--- src/rtl/jk_ff_bank_multimode_pkg.sv ---
// rtl/jk_ff_bank_multimode_pkg.sv - shared mode encodings for the multimode flip-flop bank
package jk_ff_bank_multimode_pkg;

    typedef enum logic [1:0] {
        MODE_JK = 2'b00,
        MODE_D  = 2'b01,
        MODE_T  = 2'b10,
        MODE_SR = 2'b11
    } mode_e;

    localparam int DEFAULT_N     = 4;
    localparam int DEFAULT_CNT_W = 8;

endpackage

--- src/rtl/jk_ff_bank_multimode_jk_bit_cell.sv ---
// rtl/jk_ff_bank_multimode_jk_bit_cell.sv - one state bit with saturating transition counter and sticky SR-illegal flag
module jk_bit_cell
    import jk_ff_bank_multimode_pkg::*;
#(
    parameter int CNT_W = 8
) (
    input  logic             clk,
    input  logic             rst,
    input  logic             en,
    input  logic             load,
    input  logic [1:0]       mode,
    input  logic             j,
    input  logic             k,
    input  logic             d_load,
    input  logic             clr_flags,
    output logic             q,
    output logic             illegal,
    output logic [CNT_W-1:0] tcnt
);

    localparam logic [CNT_W-1:0] CNT_MAX = '1;

    logic next_q;
    logic sr_conflict;
    logic mode_op;

    assign mode_op = en && !load;

    always_comb begin
        next_q      = q;
        sr_conflict = 1'b0;
        case (mode)
            MODE_JK: begin
                case ({j, k})
                    2'b01:   next_q = 1'b0;
                    2'b10:   next_q = 1'b1;
                    2'b11:   next_q = ~q;
                    default: next_q = q;
                endcase
            end
            MODE_D:  next_q = j;
            MODE_T:  next_q = q ^ j;
            default: begin
                case ({j, k})
                    2'b10:   next_q = 1'b1;
                    2'b01:   next_q = 1'b0;
                    2'b11:   sr_conflict = 1'b1;
                    default: next_q = q;
                endcase
            end
        endcase
    end

    always_ff @(posedge clk) begin
        if (rst) begin
            q    <= 1'b0;
            tcnt <= '0;
        end else if (load) begin
            q <= d_load;
        end else if (en) begin
            q <= next_q;
            if ((next_q != q) && (tcnt != CNT_MAX)) begin
                tcnt <= tcnt + 1'b1;
            end
        end
    end

    // A fresh conflict on the same edge as clr_flags keeps the flag set.
    always_ff @(posedge clk) begin
        if (rst) begin
            illegal <= 1'b0;
        end else if (mode_op && sr_conflict) begin
            illegal <= 1'b1;
        end else if (clr_flags) begin
            illegal <= 1'b0;
        end
    end

endmodule

--- src/rtl/jk_ff_bank_multimode.sv ---
// rtl/jk_ff_bank_multimode.sv - N-bit run-time selectable JK/D/T/SR flip-flop bank
module jk_ff_bank_multimode
    import jk_ff_bank_multimode_pkg::*;
#(
    parameter int N     = DEFAULT_N,
    parameter int CNT_W = DEFAULT_CNT_W
) (
    input  logic               clk,
    input  logic               rst,
    input  logic               en,
    input  logic [1:0]         mode,
    input  logic               load,
    input  logic [N-1:0]       d_load,
    input  logic [N-1:0]       j,
    input  logic [N-1:0]       k,
    input  logic               clr_flags,
    output logic [N-1:0]       q,
    output logic [N-1:0]       q_bar,
    output logic [N-1:0]       illegal,
    output logic [N*CNT_W-1:0] tcnt
);

    assign q_bar = ~q;

    for (genvar i = 0; i < N; i++) begin : g_cell
        jk_bit_cell #(
            .CNT_W (CNT_W)
        ) u_cell (
            .clk       (clk),
            .rst       (rst),
            .en        (en),
            .load      (load),
            .mode      (mode),
            .j         (j[i]),
            .k         (k[i]),
            .d_load    (d_load[i]),
            .clr_flags (clr_flags),
            .q         (q[i]),
            .illegal   (illegal[i]),
            .tcnt      (tcnt[i*CNT_W +: CNT_W])
        );
    end

endmodule

--- config.mk ---
export PLATFORM = asap7
export DESIGN_NAME = jk_ff_bank_multimode
export DESIGN_NICKNAME = d
export VERILOG_FILES = /design/src/rtl/jk_ff_bank_multimode_pkg.sv /design/src/rtl/jk_ff_bank_multimode_jk_bit_cell.sv /design/src/rtl/jk_ff_bank_multimode.sv
export SDC_FILE = /design/constraint.sdc
export NUM_CORES = 1
export LEC_CHECK = 0
export ABC_AREA = 1
export BUFFER_PORTS_ARGS = -buffer_cell BUFx2_ASAP7_75t_R
export CAP_MARGIN = 15
export CORE_AREA = 1.2 1.2 12.7 9.5
export CORNER = TC
export CTS_CLUSTER_SIZE = 25
export DETAILED_ROUTE_END_ITERATION = 10
export DIE_AREA = 0 0 13.9 10.7
export PLACE_DENSITY_LB_ADDON = 0.12
export SETUP_SLACK_MARGIN = 20.0
export SYNTH_ARGS = -nofsm -noshare
export SYNTH_HDL_FRONTEND = slang
export SYNTH_SLANG_ARGS = --single-unit
--- constraint.sdc ---
# times in ps, capacitances in fF
create_clock -name clk -period 276 [get_ports clk]
set_input_delay 13.8 -clock clk [delete_from_list [all_inputs] [get_ports clk]]
set_output_delay 13.8 -clock clk [all_outputs]
set_load 2 [all_outputs]
Word level (Yosys, flattened, before mapping)
Cells that the tools add are included.
{"block": "totals", "ff_bits": 40, "in_bits": 19, "output_inout_bits": 44, "elab_cells": 102}
{"block": "classes", "add_sub_neg": 4, "eq_ne": 22, "muxes": 33, "bitwise_logic": 10, "reduce_logical": 21}
{"operator": "8-bit by 1-bit adder with 8-bit output, second input constant", "count": 4}
{"operator": "8-bit inequality test, second input constant", "count": 4}
{"operator": "1-bit case mux with 3 select lines", "count": 8}
{"operator": "1-bit 2-to-1 mux", "count": 21}
{"operator": "2-bit == test, second input constant", "count": 9}
{"operator": "3-bit AND reduction", "count": 4}
{"operator": "2-bit by 1-bit == test with 1-bit output, second input constant", "count": 5}
{"operator": "2-bit nonzero test", "count": 5}
{"operator": "1-bit logical AND", "count": 9}
{"operator": "1-bit case mux with 2 select lines", "count": 4}
{"operator": "1-bit NOT", "count": 5}
{"operator": "1-bit inequality test", "count": 4}
{"operator": "4-bit NOT", "count": 1}
{"operator": "1-bit bitwise XOR", "count": 4}
{"operator": "3-bit OR reduction", "count": 1}
{"operator": "2-bit logical NOT", "count": 1}
{"operator": "1-bit logical NOT", "count": 1}

Longest topological paths before layout
Gate-level depths: netlist of the first run.
{"block": "logic_depth", "depth_word": 6, "ltp_mapped": 10, "depth_no_buf": 8}

By module
From an unflattened synthesis of the first run, not the netlist that was laid out.
{"block": "hier_totals", "cells_unflattened": 404, "hier_area_um2": 50.097}
{"module": "jk_bit_cell", "instances": 4, "cells_each": 100, "area_per_inst_um2": 12.451, "seq_area_each_um2": 2.916}
{"module": "jk_ff_bank_multimode", "instances": 1, "cells_each": 4, "area_per_inst_um2": 0.292, "seq_area_each_um2": 0.000}

Worst setup path after synthesis of the first run
Ideal clock, no wire load.
{"block": "synth_timing", "path_type": "register to register", "startpoint": "register g_cell[1].u_cell.q", "endpoint": "register g_cell[1].u_cell.tcnt[0]", "setup_time_ps": 20.6, "arrival_time_ps": 242.2, "required_ps": 255.4, "path_slack_ps": 13.2, "path_stages_with_launch": 10, "n_path_buf": 1, "cell_sequence": "DFFHQNx1 BUFx6f NAND2x2 INVx1 OAI21x1 NAND2x2 NOR3x1 OAI21x1 NOR2x1 NOR2x1"}
{"block": "synth_via", "elab_chain_len": 6, "elab_cells_between_ends": 8, "classes_between": "1 x eq/ne; 3 x mux; 2 x bitwise; 2 x reduce/logical"}
{"item": "from (decl)", "line_no": "jk_ff_bank_multimode_jk_bit_cell.sv:16", "source": "output logic q,"}
{"item": "from (signal assigned)", "line_no": "jk_ff_bank_multimode_jk_bit_cell.sv:59", "source": "q <= d_load;"}
{"item": "from (signal assigned)", "line_no": "jk_ff_bank_multimode_jk_bit_cell.sv:61", "source": "q <= next_q;"}
{"item": "1-bit NOT", "line_no": "jk_ff_bank_multimode_jk_bit_cell.sv:37", "source": "2'b11: next_q = ~q;"}
{"item": "1-bit case mux with 3 select lines", "line_no": "jk_ff_bank_multimode_jk_bit_cell.sv:34", "source": "case ({j, k})"}
{"item": "1-bit case mux with 3 select lines", "line_no": "jk_ff_bank_multimode_jk_bit_cell.sv:32", "source": "case (mode)"}
{"item": "1-bit inequality test (*)", "line_no": "jk_ff_bank_multimode_jk_bit_cell.sv:62", "source": "if ((next_q != q) && (tcnt != CNT_MAX)) begin"}
{"item": "1-bit logical AND (*)", "line_no": "jk_ff_bank_multimode_jk_bit_cell.sv:62"}
{"item": "3-bit AND reduction (no line) (*)"}
{"item": "to (signal assigned)", "line_no": "jk_ff_bank_multimode_jk_bit_cell.sv:63", "source": "tcnt <= tcnt + 1'b1;"}
{"item": "to (decl)", "line_no": "jk_ff_bank_multimode_jk_bit_cell.sv:18", "source": "output logic [CNT_W-1:0] tcnt"}
Mark *: on every way between the ends. The rest lies on a longest branch, timed or not.
A chain may end at the register's enable or synchronous reset.

Final worst setup path of the first run
{"block": "layout_timing", "startpoint": "register g_cell[0].u_cell.q", "endpoint": "register g_cell[0].u_cell.tcnt[2]"}
{"block": "layout_via", "elab_chain_len": 6, "elab_cells_between_ends": 8, "classes_between": "1 x eq/ne; 3 x mux; 2 x bitwise; 2 x reduce/logical"}
{"item": "from (decl)", "line_no": "jk_ff_bank_multimode_jk_bit_cell.sv:16"}
{"item": "from (signal assigned)", "line_no": "jk_ff_bank_multimode_jk_bit_cell.sv:59"}
{"item": "from (signal assigned)", "line_no": "jk_ff_bank_multimode_jk_bit_cell.sv:61"}
{"item": "1-bit NOT", "line_no": "jk_ff_bank_multimode_jk_bit_cell.sv:37"}
{"item": "1-bit case mux with 3 select lines", "line_no": "jk_ff_bank_multimode_jk_bit_cell.sv:34"}
{"item": "1-bit case mux with 3 select lines", "line_no": "jk_ff_bank_multimode_jk_bit_cell.sv:32"}
{"item": "1-bit inequality test (*)", "line_no": "jk_ff_bank_multimode_jk_bit_cell.sv:62"}
{"item": "1-bit logical AND (*)", "line_no": "jk_ff_bank_multimode_jk_bit_cell.sv:62"}
{"item": "3-bit AND reduction (no line) (*)"}
{"item": "to (signal assigned)", "line_no": "jk_ff_bank_multimode_jk_bit_cell.sv:63"}
{"item": "to (decl)", "line_no": "jk_ff_bank_multimode_jk_bit_cell.sv:18"}
Marks and branches as above.

==> impl_metrics.json, run 1 <==
{
  "area_growth_pct": 18.17,
  "cts.sinks": 40,
  "die_h_um": 10.70,
  "max_stage_delay_ps": 82,
  "die_area_um2": 148.7,
  "coreArea_um2": 92.73,
  "clock_latency_ps": 57,
  "ant_nets": 0,
  "fin_util_pct": 63.49,
  "setup_violations": 0,
  "path_clk_slew_ps": 24,
  "instances_no_fill": 575,
  "timing.critical_path.max_delay_family": "simple AND/OR/NAND/NOR gates",
  "port_buffers": 62,
  "gp_congestion": 0.5350,
  "run_status": "complete, no violations",
  "critPathArrivalTime_ps": 295,
  "mappedNetlistArea_um2": 49.82,
  "grt_max_degree": 21,
  "crit_chain": "NOR2x1, INVx1, AOI21x1, NOR2x1, NAND3x1, AOI21x1, BUFx6f, AND2x4, NOR2x2",
  "path_buf_inv": 2,
  "synthCells": 430,
  "viasPerCell": 6.337,
  "hold_viol_final": 0,
  "worstSetupPathType": "flip-flop to flip-flop",
  "io_pins": 63,
  "ys_warn_count": 1,
  "root_buffer": "BUFx4",
  "avgSynthCellArea_um2": 0.1159,
  "wl_per_cell_um": 1.628,
  "final_area_um2": 58.87,
  "synth_cell_types": 25,
  "crit_slowest_cell": "DFFHQNx2",
  "final_max_slew_viol_count": 0,
  "vdd_drop_max_mv": 1.962,
  "min_path_type": "input pin to flip-flop",
  "rsz0062_at_grt": "yes",
  "fin_crit_sh_pct": 90.41,
  "dpl_cell_area_um2": 55.78,
  "dp_hpwl_um": 729.9,
  "relSlewSlack_pct": 70.81,
  "cts_tree": "done",
  "syn_nets": 449,
  "drc": 0,
  "ys_seq_area_share_pct": 23.41,
  "diodes": 0,
  "die_w_um": 13.90,
  "leakagePower_nw": 55.63,
  "worst_slew_pin_slew_ps": 93.42,
  "grt_pass1_wl_um": 1549,
  "layout-drive-gt1-share_pct": 34.95,
  "numCtsBuffers": 5,
  "finClkSkew_ps": 3.301,
  "num_rows": 30,
  "gr-total-overflow": 0,
  "first_pass_iters": 2,
  "cap_viol_max_count": 0,
  "htreeDepth": 2,
  "nets": 534,
  "crit_path_start_kind": "flip-flop",
  "clock_path_buffers": 2,
  "powerDensity_mw_per_mm2": 7045,
  "start_util_pct": 53.73,
  "num_vias": 3644,
  "fill_cells": 541,
  "drt_iter0_drc": 21,
  "fin_tns_setup_ps": 0,
  "worst_ep_required_time_ps": 321,
  "critPathCaptureType": "flip-flop",
  "min_period_ps": 249.5,
  "grtUsageTotal_pct": 7.988,
  "pre_cts_slack_ps": 8.983,
  "cp_max_fo": 8,
  "finalWirelength_um": 936,
  "synth-seq-cells": 40,
  "fin_ws_ps": 26.47,
  "fmax_ghz": 4.008,
  "crit_cells": 9,
  "grt_pass1_vias": 3392,
  "dp_cells": 545,
  "reg2reg_depth": 9,
  "worstHoldPathCells": 3
}
-- cell type report --
cell class / instances / area [µm²] / area share [%]
clock buffers: 7 / 0.7873 / 1.337
inverters: 69 / 3.281 / 5.572
multi-input cells: 300 / 33.11 / 56.24
flip-flops and latches: 40 / 11.68 / 19.84
well taps: 60 / 1.750 / 2.972
repair buffers: 99 / 8.267 / 14.04
-- power breakdown --
group | internal, W | leakage, nW | total (W) | switching (W)
Clock | 0.0000516 | 0.972 | 0.000109 | 0.0000576
Sequential | 0.000177 | 8.87 | 0.000183 | 0.00000515
Combinational | 0.0000484 | 45.8 | 0.000123 | 0.0000746
Total | 0.000277 | 55.6 | 0.000415 | 0.000137
-- flip-flops by register name (all words and copies together) (netlist names) --
signal                 count
g_cell.u_cell.tcnt        32
g_cell.u_cell.q            4
g_cell.u_cell.illegal      4
-- worst register-to-register path: stages, from the launching register on --
cell and delay, ps:
DFFHQNx2 82, NOR2x1 25, INVx1 14, AOI21x1 14, NOR2x1 17, NAND3x1 16, AOI21x1 17, BUFx6f 24
AND2x4 22, NOR2x2 9
-- metal layers --
| metal | track usage, % | wire length [µm] | part of all wire [%] |
|---|---|---|---|
| M2 | 19.08 | 408 | 44 |
| M3 | 14.68 | 414 | 44 |
| M4 | 2.840 | 79 | 8.4 |
| M5 | 2.253 | 32 | 3.4 |
| M6 | 0 | 0 | 0 |
| M7 | 0 | 0 | 0 |
-- through the flow --
| step | total power [W] | hold slack [ps] |
|---|---|---|
| final | 0.0004148 | 1.690 |
| after floorplan | 0.0002829 | 30.24 |
| after detailed placement | 0.0003048 | 54.82 |
| after global placement | 0.0003039 | 54.75 |
| after global routing | 0.0004276 | 1.765 |
| after CTS | 0.0004142 | 1.046 |
-- cells in the final DEF, fill, tap and decap left out --
cell	instances
BUFx2	68
NAND2x1	64
INVx1	62
NOR2x1	58
OAI21x1	43
AOI21x1	42
DFFHQNx1	39
XOR2x2	27
BUFx3	22
OA21x2	11
NAND2x2	10
BUFx6f	10
NOR2x2	8
NOR3x1	7
AND4x1	7
AND2x2	5
AND3x1	5
BUFx4	5
AND2x4	4
NAND3x1	4
AO21x1	4
INVx2	3
INVx4	2
INVx3	1
INVx8	1
XNOR2x2	1
BUFx10	1
DFFHQNx2	1
-- path summary, 6_finish.rpt --
kind                                          from                                     to  slack, ps
max                g_cell[0].u_cell.q$_SDFFE_PP0P_  g_cell[0].u_cell.tcnt[2]$_SDFFE_PP0P_         26
min                                           k[0]  g_cell[0].u_cell.illegal$_SDFFE_PP0P_          2
max reg2reg        g_cell[0].u_cell.q$_SDFFE_PP0P_  g_cell[0].u_cell.tcnt[2]$_SDFFE_PP0P_         26
min reg2reg  g_cell[0].u_cell.tcnt[7]$_SDFFE_PP0P_  g_cell[0].u_cell.tcnt[7]$_SDFFE_PP0P_         60
-- synthesized netlist by cell type --
cell type / number / area, µm²
BUFx12f: 1 / 0.2624
NOR2x1: 61 / 5.336
NOR2x2: 5 / 0.7290
NAND3x1: 4 / 0.6415
AND2x4: 2 / 0.2916
XNOR2x2: 1 / 0.1604
INVx8: 1 / 0.1458
AND2x2: 7 / 0.6124
INVx1: 65 / 2.843
AND3x1: 5 / 0.4374
INVx3: 1 / 0.07290
AO21x1: 4 / 0.3499
DFFHQNx1: 40 / 11.66
NAND2x1: 64 / 5.599
AND4x1: 7 / 0.7144
NOR3x1: 7 / 1.123
INVx4: 2 / 0.1750
OA21x2: 11 / 1.123
XOR2x2: 27 / 4.330
BUFx2: 14 / 1.021
BUFx3: 1 / 0.08748
AOI21x1: 42 / 4.899
NAND2x2: 10 / 1.458
BUFx6f: 5 / 0.7290
OAI21x1: 43 / 5.016
-- logic make-up after synthesis --
family          share of synthesized area (%)
simple gates                            34.01
flops                                   23.41
buf+inv                                 10.71
xor+xnor                                9.014
compound gates                          22.86
-- what timing repair did --
action                                  4_1_cts  5_1_grt
hold buffers                                  5        0
hold endpoints to repair                      8        0
resized for setup                             1        2
gates cloned                                  0        1
setup buffers                                 6       11
pin swaps                                     4        8
endpoints found under the setup margin       23       16
(Power assumes the default switching activity.)
==> run 2, diff against run 1 <==
--- a/config.mk
+++ b/config.mk
@@ -13,6 +13,7 @@
 export CTS_CLUSTER_SIZE = 25
 export DETAILED_ROUTE_END_ITERATION = 10
 export DIE_AREA = 0 0 13.9 10.7
+export MAX_ROUTING_LAYER = M5
 export PLACE_DENSITY_LB_ADDON = 0.12
 export SETUP_SLACK_MARGIN = 20.0
 export SYNTH_ARGS = -nofsm -noshare
==> impl_metrics.json, run 2 (same netlist as run 1, synthesis figures left out) <==
{
  "run_status": "complete, no violations",
  "viasPerCell": 6.241,
  "whs_endpoint": "g_cell[0].u_cell.illegal$_SDFFE_PP0P_",
  "die_area_um2": 148.7,
  "hp-start": "k[0]",
  "worst_ep_required_time_ps": 324,
  "numCtsBuffers": 5,
  "crit_slowest_cell": "DFFHQNx1",
  "path_clk_slew_ps": 24,
  "worst_slew_pin_slew_ps": 94.34,
  "cap_viol_max_count": 0,
  "fin_crit_sh_pct": 90.96,
  "reg_top3": "g_cell.u_cell.tcnt x32, g_cell.u_cell.illegal x4, g_cell.u_cell.q x4",
  "die_h_um": 10.70,
  "num_rows": 30,
  "ant_nets": 0,
  "cp_max_fo": 5,
  "r2r-start": "g_cell[0].u_cell.tcnt[0]$_SDFFE_PP0P_",
  "rr_endpoint": "g_cell[0].u_cell.tcnt[1]$_SDFFE_PP0P_",
  "crit_chain": "INVx4, NAND2x2, NOR2x1, NAND2x1, OAI21x1, AOI21x1, BUFx3, OAI21x1, NOR2x2",
  "drt_iter0_drc": 27,
  "powerDensity_mw_per_mm2": 7063,
  "leakagePower_nw": 55.22,
  "largest_reg_flops": 32,
  "gp_congestion": 0.5753,
  "worstSetupPathType": "flip-flop to flip-flop",
  "instances_no_fill": 573,
  "diodes": 0,
  "relSlewSlack_pct": 70.52,
  "dp_hpwl_um": 733.6,
  "clock_path_buffers": 2,
  "num_vias": 3576,
  "wl_per_cell_um": 1.637,
  "worstHoldPathCells": 3,
  "max_stage_delay_ps": 67,
  "fin_tns_setup_ps": 0,
  "vdd_drop_max_mv": 2.380,
  "port_buffers": 62,
  "hold_viol_final": 0,
  "layout-drive-gt1-share_pct": 34.70,
  "min_period_ps": 251.1,
  "grtUsageTotal_pct": 10.34,
  "min_path_type": "input pin to flip-flop",
  "htreeDepth": 2,
  "max_flop_register": "g_cell.u_cell.tcnt",
  "coreArea_um2": 92.73,
  "die_w_um": 13.90,
  "grt_pass1_wl_um": 1541,
  "fmax_ghz": 3.983,
  "crit_path_start_kind": "flip-flop",
  "final_max_slew_viol_count": 0,
  "setup_violations": 0,
  "cts_tree": "done",
  "io_pins": 63,
  "start_util_pct": 53.73,
  "nets": 532,
  "finClkSkew_ps": 3.292,
  "mostFrequentLayoutCell": "BUFx2",
  "final_cell_mix": "68 x BUFx2, 64 x NAND2x1, 62 x INVx1",
  "r2r_slack_ps": 25,
  "area_growth_pct": 17.82,
  "first_pass_iters": 4,
  "root_buffer": "BUFx4",
  "gr-total-overflow": 0,
  "reg2reg_depth": 9,
  "drc": 0,
  "critPathArrivalTime_ps": 299,
  "critPathCaptureType": "flip-flop",
  "dp_cells": 545,
  "cp_common_cell": "OAI21x1",
  "finalWirelength_um": 938,
  "grt_pass1_vias": 3368,
  "cts.sinks": 40,
  "rsz0062_at_grt": "yes",
  "grt_max_degree": 21,
  "clock_latency_ps": 57
}
## run 2: cell count changes in the layout (fill, tap and decap cells not counted)
| cell | change |
|---|---|
| BUFx3 | -2 |
## run 2: routing by layer
| layer | global-route usage [%] | routed length (µm) | vias up |
|---|---|---|---|
| M5 | 1.964 | 29 | 0 |
| M7 | - | 0 | - |
| M3 | 14.92 | 429 | 148 |
| M4 | 2.310 | 58 | 39 |
| M2 | 19.34 | 420 | 1895 |
| M1 | - | - | 1494 |
| M6 | - | 0 | 0 |
## run 2: per-stage QoR
step / area (µm²) / total power, W / utilization (%) / hold WS, ps / setup slack (ps)
2_1_floorplan: 50.10 / 0.0002829 / - / 30.24 / 13.30
3_3_place_gp: 55.78 / 0.0003039 / 60.16 / 54.77 / 13.25
3_5_place_dp: 55.78 / 0.0003048 / 60.16 / 54.83 / 7.302
4_1_cts: 57.53 / 0.0004131 / 62.04 / 0.9101 / 20.36
5_1_grt: 58.70 / 0.0004276 / 63.30 / 1.135 / 14.99
6_report: 58.70 / 0.0004146 / 63.30 / 2.924 / 24.95
## run 2: repair_timing
item	in CTS	in global routing
hold buffers	5	0
setup endpoints to repair	29	18
gates resized for setup	1	2
setup buffers	4	11
gates cloned	0	1
pin swaps	4	18
endpoints found under the hold margin	8	0
## run 2: worst max-delay path by stage
stage / start / cells past startpoint / to / slack (ps)
2_1_floorplan: g_cell[1].u_cell.q$_SDFFE_PP0P_ / 8 / g_cell[1].u_cell.tcnt[1]$_SDFFE_PP0P_ / 13
3_3_place_gp: g_cell[1].u_cell.q$_SDFFE_PP0P_ / 9 / g_cell[1].u_cell.tcnt[1]$_SDFFE_PP0P_ / 13
3_5_place_dp: g_cell[1].u_cell.q$_SDFFE_PP0P_ / 8 / g_cell[1].u_cell.tcnt[1]$_SDFFE_PP0P_ / 7
4_1_cts: g_cell[3].u_cell.q$_SDFFE_PP0P_ / 9 / g_cell[3].u_cell.tcnt[4]$_SDFFE_PP0P_ / 20
5_1_grt: g_cell[0].u_cell.tcnt[0]$_SDFFE_PP0P_ / 9 / g_cell[0].u_cell.tcnt[1]$_SDFFE_PP0P_ / 15
6_report: g_cell[0].u_cell.tcnt[0]$_SDFFE_PP0P_ / 9 / g_cell[0].u_cell.tcnt[1]$_SDFFE_PP0P_ / 25
## run 2: area by class of cell
cell class	instances	area, µm²
Clock buffer	7	0.7873
Timing Repair Buffer	97	8.092
Fill cell	556	34.03
Tap cell	60	1.750
Sequential cell	40	11.68
Inverter	69	3.281
Multi-Input combinational cell	300	33.11
## run 2: power by group
group | total [W] | leakage, nW | switching (W) | internal, W
clock | 0.000109 | 0.972 | 0.0000577 | 0.0000516
sequential | 0.000183 | 8.87 | 0.00000519 | 0.000177
combinational | 0.000123 | 45.4 | 0.0000744 | 0.0000482
## run 2: worst max-delay path, delay by kind of cell (launching register included)
| family | cells | cell delay (ps) |
|---|---|---|
| AND/OR/NAND/NOR | 4 | 70 |
| flip-flops | 1 | 67 |
| AO/OA/AOI/OAI | 3 | 57 |
| buffers and inverters | 2 | 46 |
==> run 3, diff against run 2 <==
--- a/config.mk
+++ b/config.mk
@@ -8,14 +8,14 @@
 export ABC_AREA = 1
 export BUFFER_PORTS_ARGS = -buffer_cell BUFx2_ASAP7_75t_R
 export CAP_MARGIN = 15
-export CORE_AREA = 1.2 1.2 12.7 9.5
+export CORE_AREA = 1.2 1.2 8.5 14.1
 export CORNER = TC
 export CTS_CLUSTER_SIZE = 25
 export DETAILED_ROUTE_END_ITERATION = 10
-export DIE_AREA = 0 0 13.9 10.7
+export DIE_AREA = 0 0 9.7 15.3
+export HOLD_SLACK_MARGIN = 12.0
 export MAX_ROUTING_LAYER = M5
 export PLACE_DENSITY_LB_ADDON = 0.12
-export SETUP_SLACK_MARGIN = 20.0
 export SYNTH_ARGS = -nofsm -noshare
 export SYNTH_HDL_FRONTEND = slang
 export SYNTH_SLANG_ARGS = --single-unit
==> impl_metrics.json, run 3 (same netlist as run 1, synthesis figures left out) <==
{
  "run_status": "complete, no violations",
  "largest_reg_flops": 32,
  "critPathCaptureType": "flip-flop",
  "fmax_ghz": 3.739,
  "finClkSkew_ps": 3.151,
  "clock_latency_ps": 57,
  "drc": 0,
  "start_util_pct": 54.26,
  "cap_viol_max_count": 0,
  "die_area_um2": 148.4,
  "htreeDepth": 2,
  "io_pins": 63,
  "rr_endpoint": "g_cell[1].u_cell.tcnt[5]$_SDFFE_PP0P_",
  "setup_violations": 0,
  "pre_cts_slack_ps": -5.531,
  "fin_util_pct": 64.35,
  "final_area_um2": 59.09,
  "port_buffers": 62,
  "cts_tree": "done",
  "area_growth_pct": 18.61,
  "fin_crit_sh_pct": 96.90,
  "whs_endpoint": "g_cell[3].u_cell.illegal$_SDFFE_PP0P_",
  "r2r-start": "g_cell[1].u_cell.q$_SDFFE_PP0P_",
  "clock_power_share_pct": 26.5,
  "max_flop_register": "g_cell.u_cell.tcnt",
  "grtUsageTotal_pct": 10.34,
  "mostFrequentLayoutCell": "BUFx2",
  "die_h_um": 15.30,
  "diodes": 0,
  "switching_power_w": 0.0001351,
  "dpl_cell_area_um2": 56.29,
  "worstHoldPathCells": 4,
  "coreArea_um2": 91.82,
  "final_max_slew_viol_count": 0,
  "fill_cells": 547,
  "grt_max_degree": 21,
  "final_cell_mix": "86 x BUFx2, 65 x INVx1, 64 x NAND2x1",
  "rsz0062_at_grt": "no",
  "powerDensity_mw_per_mm2": 6928,
  "clock_path_buffers": 2,
  "path_clk_slew_ps": 23,
  "root_buffer": "BUFx4",
  "cts.sinks": 40,
  "relSlewSlack_pct": 71.88,
  "first_pass_iters": 4,
  "pwr-share-comb_pct": 28.3,
  "nets": 535,
  "worst_ep_required_time_ps": 327,
  "gp_congestion": 0.6396,
  "regArea_um2": 11.71,
  "vdd_drop_max_mv": 2.623,
  "hp-start": "k[3]",
  "fin_ws_ps": 8.543,
  "num_rows": 47,
  "worst_slew_pin_slew_ps": 89.99,
  "grt_pass1_vias": 3692,
  "viasPerCell": 5.810,
  "r2r_slack_ps": 9,
  "reg2reg_depth": 8,
  "ant_nets": 0,
  "worstSetupPathType": "flip-flop to flip-flop",
  "wl_per_cell_um": 1.528,
  "num_vias": 3544,
  "dp_hpwl_um": 755.5,
  "numCtsBuffers": 5,
  "intPower_w": 0.0002742,
  "grt_pass1_wl_um": 1555,
  "die_w_um": 9.700,
  "reg_top3": "g_cell.u_cell.tcnt x32, g_cell.u_cell.illegal x4, g_cell.u_cell.q x4",
  "finalWirelength_um": 932,
  "p_seq_share_pct": 45.2,
  "layout-drive-gt1-share_pct": 34.30,
  "leakagePower_nw": 53.12,
  "p_sw_share_pct": 33.00,
  "critPathArrivalTime_ps": 318,
  "crit_path_start_kind": "flip-flop",
  "fin_tns_setup_ps": 0,
  "gr-total-overflow": 0,
  "min_path_type": "input pin to flip-flop",
  "min_period_ps": 267.5,
  "hold_viol_final": 0,
  "hold_slack_ps": 20.80,
  "multi_input_area_um2": 32.82,
  "drt_iter0_drc": 29,
  "cp_max_fo": 8
}
[run 3: metrics by stage]
stage | cells | power, W
detailed placement | 578 | 0.0003021
global route | 610 | 0.0004220
global placement | 578 | 0.0003011
floorplan | 430 | 0.0002816
finish | 610 | 0.0004094
CTS | 608 | 0.0004106
[run 3: power by group through the flow]
stage	Clock (W)	Combinational (W)	Sequential, W
after detailed placement	0	0.000110	0.000192
after global placement	0	0.000109	0.000192
after floorplan	0	0.0000918	0.000190
after CTS	0.000110	0.000115	0.000185
final	0.000108	0.000116	0.000185
after global routing	0.000115	0.000121	0.000186
[run 3: critical path, cell delays in order, from the launching register on]
cell,delay (ps)
DFFHQNx2,82
NAND2x2,28
INVx1,18
OAI21x1,21
NAND2x2,16
OAI21x1,16
AOI21x1,38
NAND2x1,27
AOI21x1,13
[run 3: routing by layer]
metal | track usage (%) | share of wire [%] | up-vias | routed length (µm)
M7 | - | 0 | - | 0
M6 | - | 0 | 0 | 0
M5 | 2.999 | 4.8 | 0 | 45
M4 | 1.705 | 4.1 | 39 | 38
M3 | 18.85 | 55 | 122 | 511
M2 | 14.53 | 36 | 1883 | 336
M1 | - | - | 1500 | -
[run 3: worst max-delay path by stage]
stage / from / endpoint / slack, ps / cells past startpoint
2_1_floorplan: g_cell[1].u_cell.q$_SDFFE_PP0P_ / g_cell[1].u_cell.tcnt[0]$_SDFFE_PP0P_ / 13 / 9
3_3_place_gp: g_cell[2].u_cell.q$_SDFFE_PP0P_ / g_cell[2].u_cell.tcnt[0]$_SDFFE_PP0P_ / -1 / 8
3_5_place_dp: g_cell[2].u_cell.q$_SDFFE_PP0P_ / g_cell[2].u_cell.tcnt[2]$_SDFFE_PP0P_ / -6 / 8
4_1_cts: g_cell[2].u_cell.q$_SDFFE_PP0P_ / g_cell[2].u_cell.tcnt[1]$_SDFFE_PP0P_ / 5 / 7
5_1_grt: g_cell[1].u_cell.q$_SDFFE_PP0P_ / g_cell[1].u_cell.tcnt[5]$_SDFFE_PP0P_ / 0.2 / 8
6_report: g_cell[1].u_cell.q$_SDFFE_PP0P_ / g_cell[1].u_cell.tcnt[5]$_SDFFE_PP0P_ / 9 / 8
[run 3: what timing repair did]
item,in CTS,in global routing
setup buffers,0,2
hold endpoints to repair,15,0
resized for setup,3,0
hold buffers,23,0
endpoints found under the setup margin,15,16
gates cloned,0,0
pin swaps,0,2
[run 3: final cells by class]
class                      instances  share of cell area (%)
multi-input combinational        300                   55.54
sequential                        40                   19.81
timing repair buffer             100                   13.20
inverter                          69                   5.477
tap                               94                   4.639
clock buffer                       7                   1.332
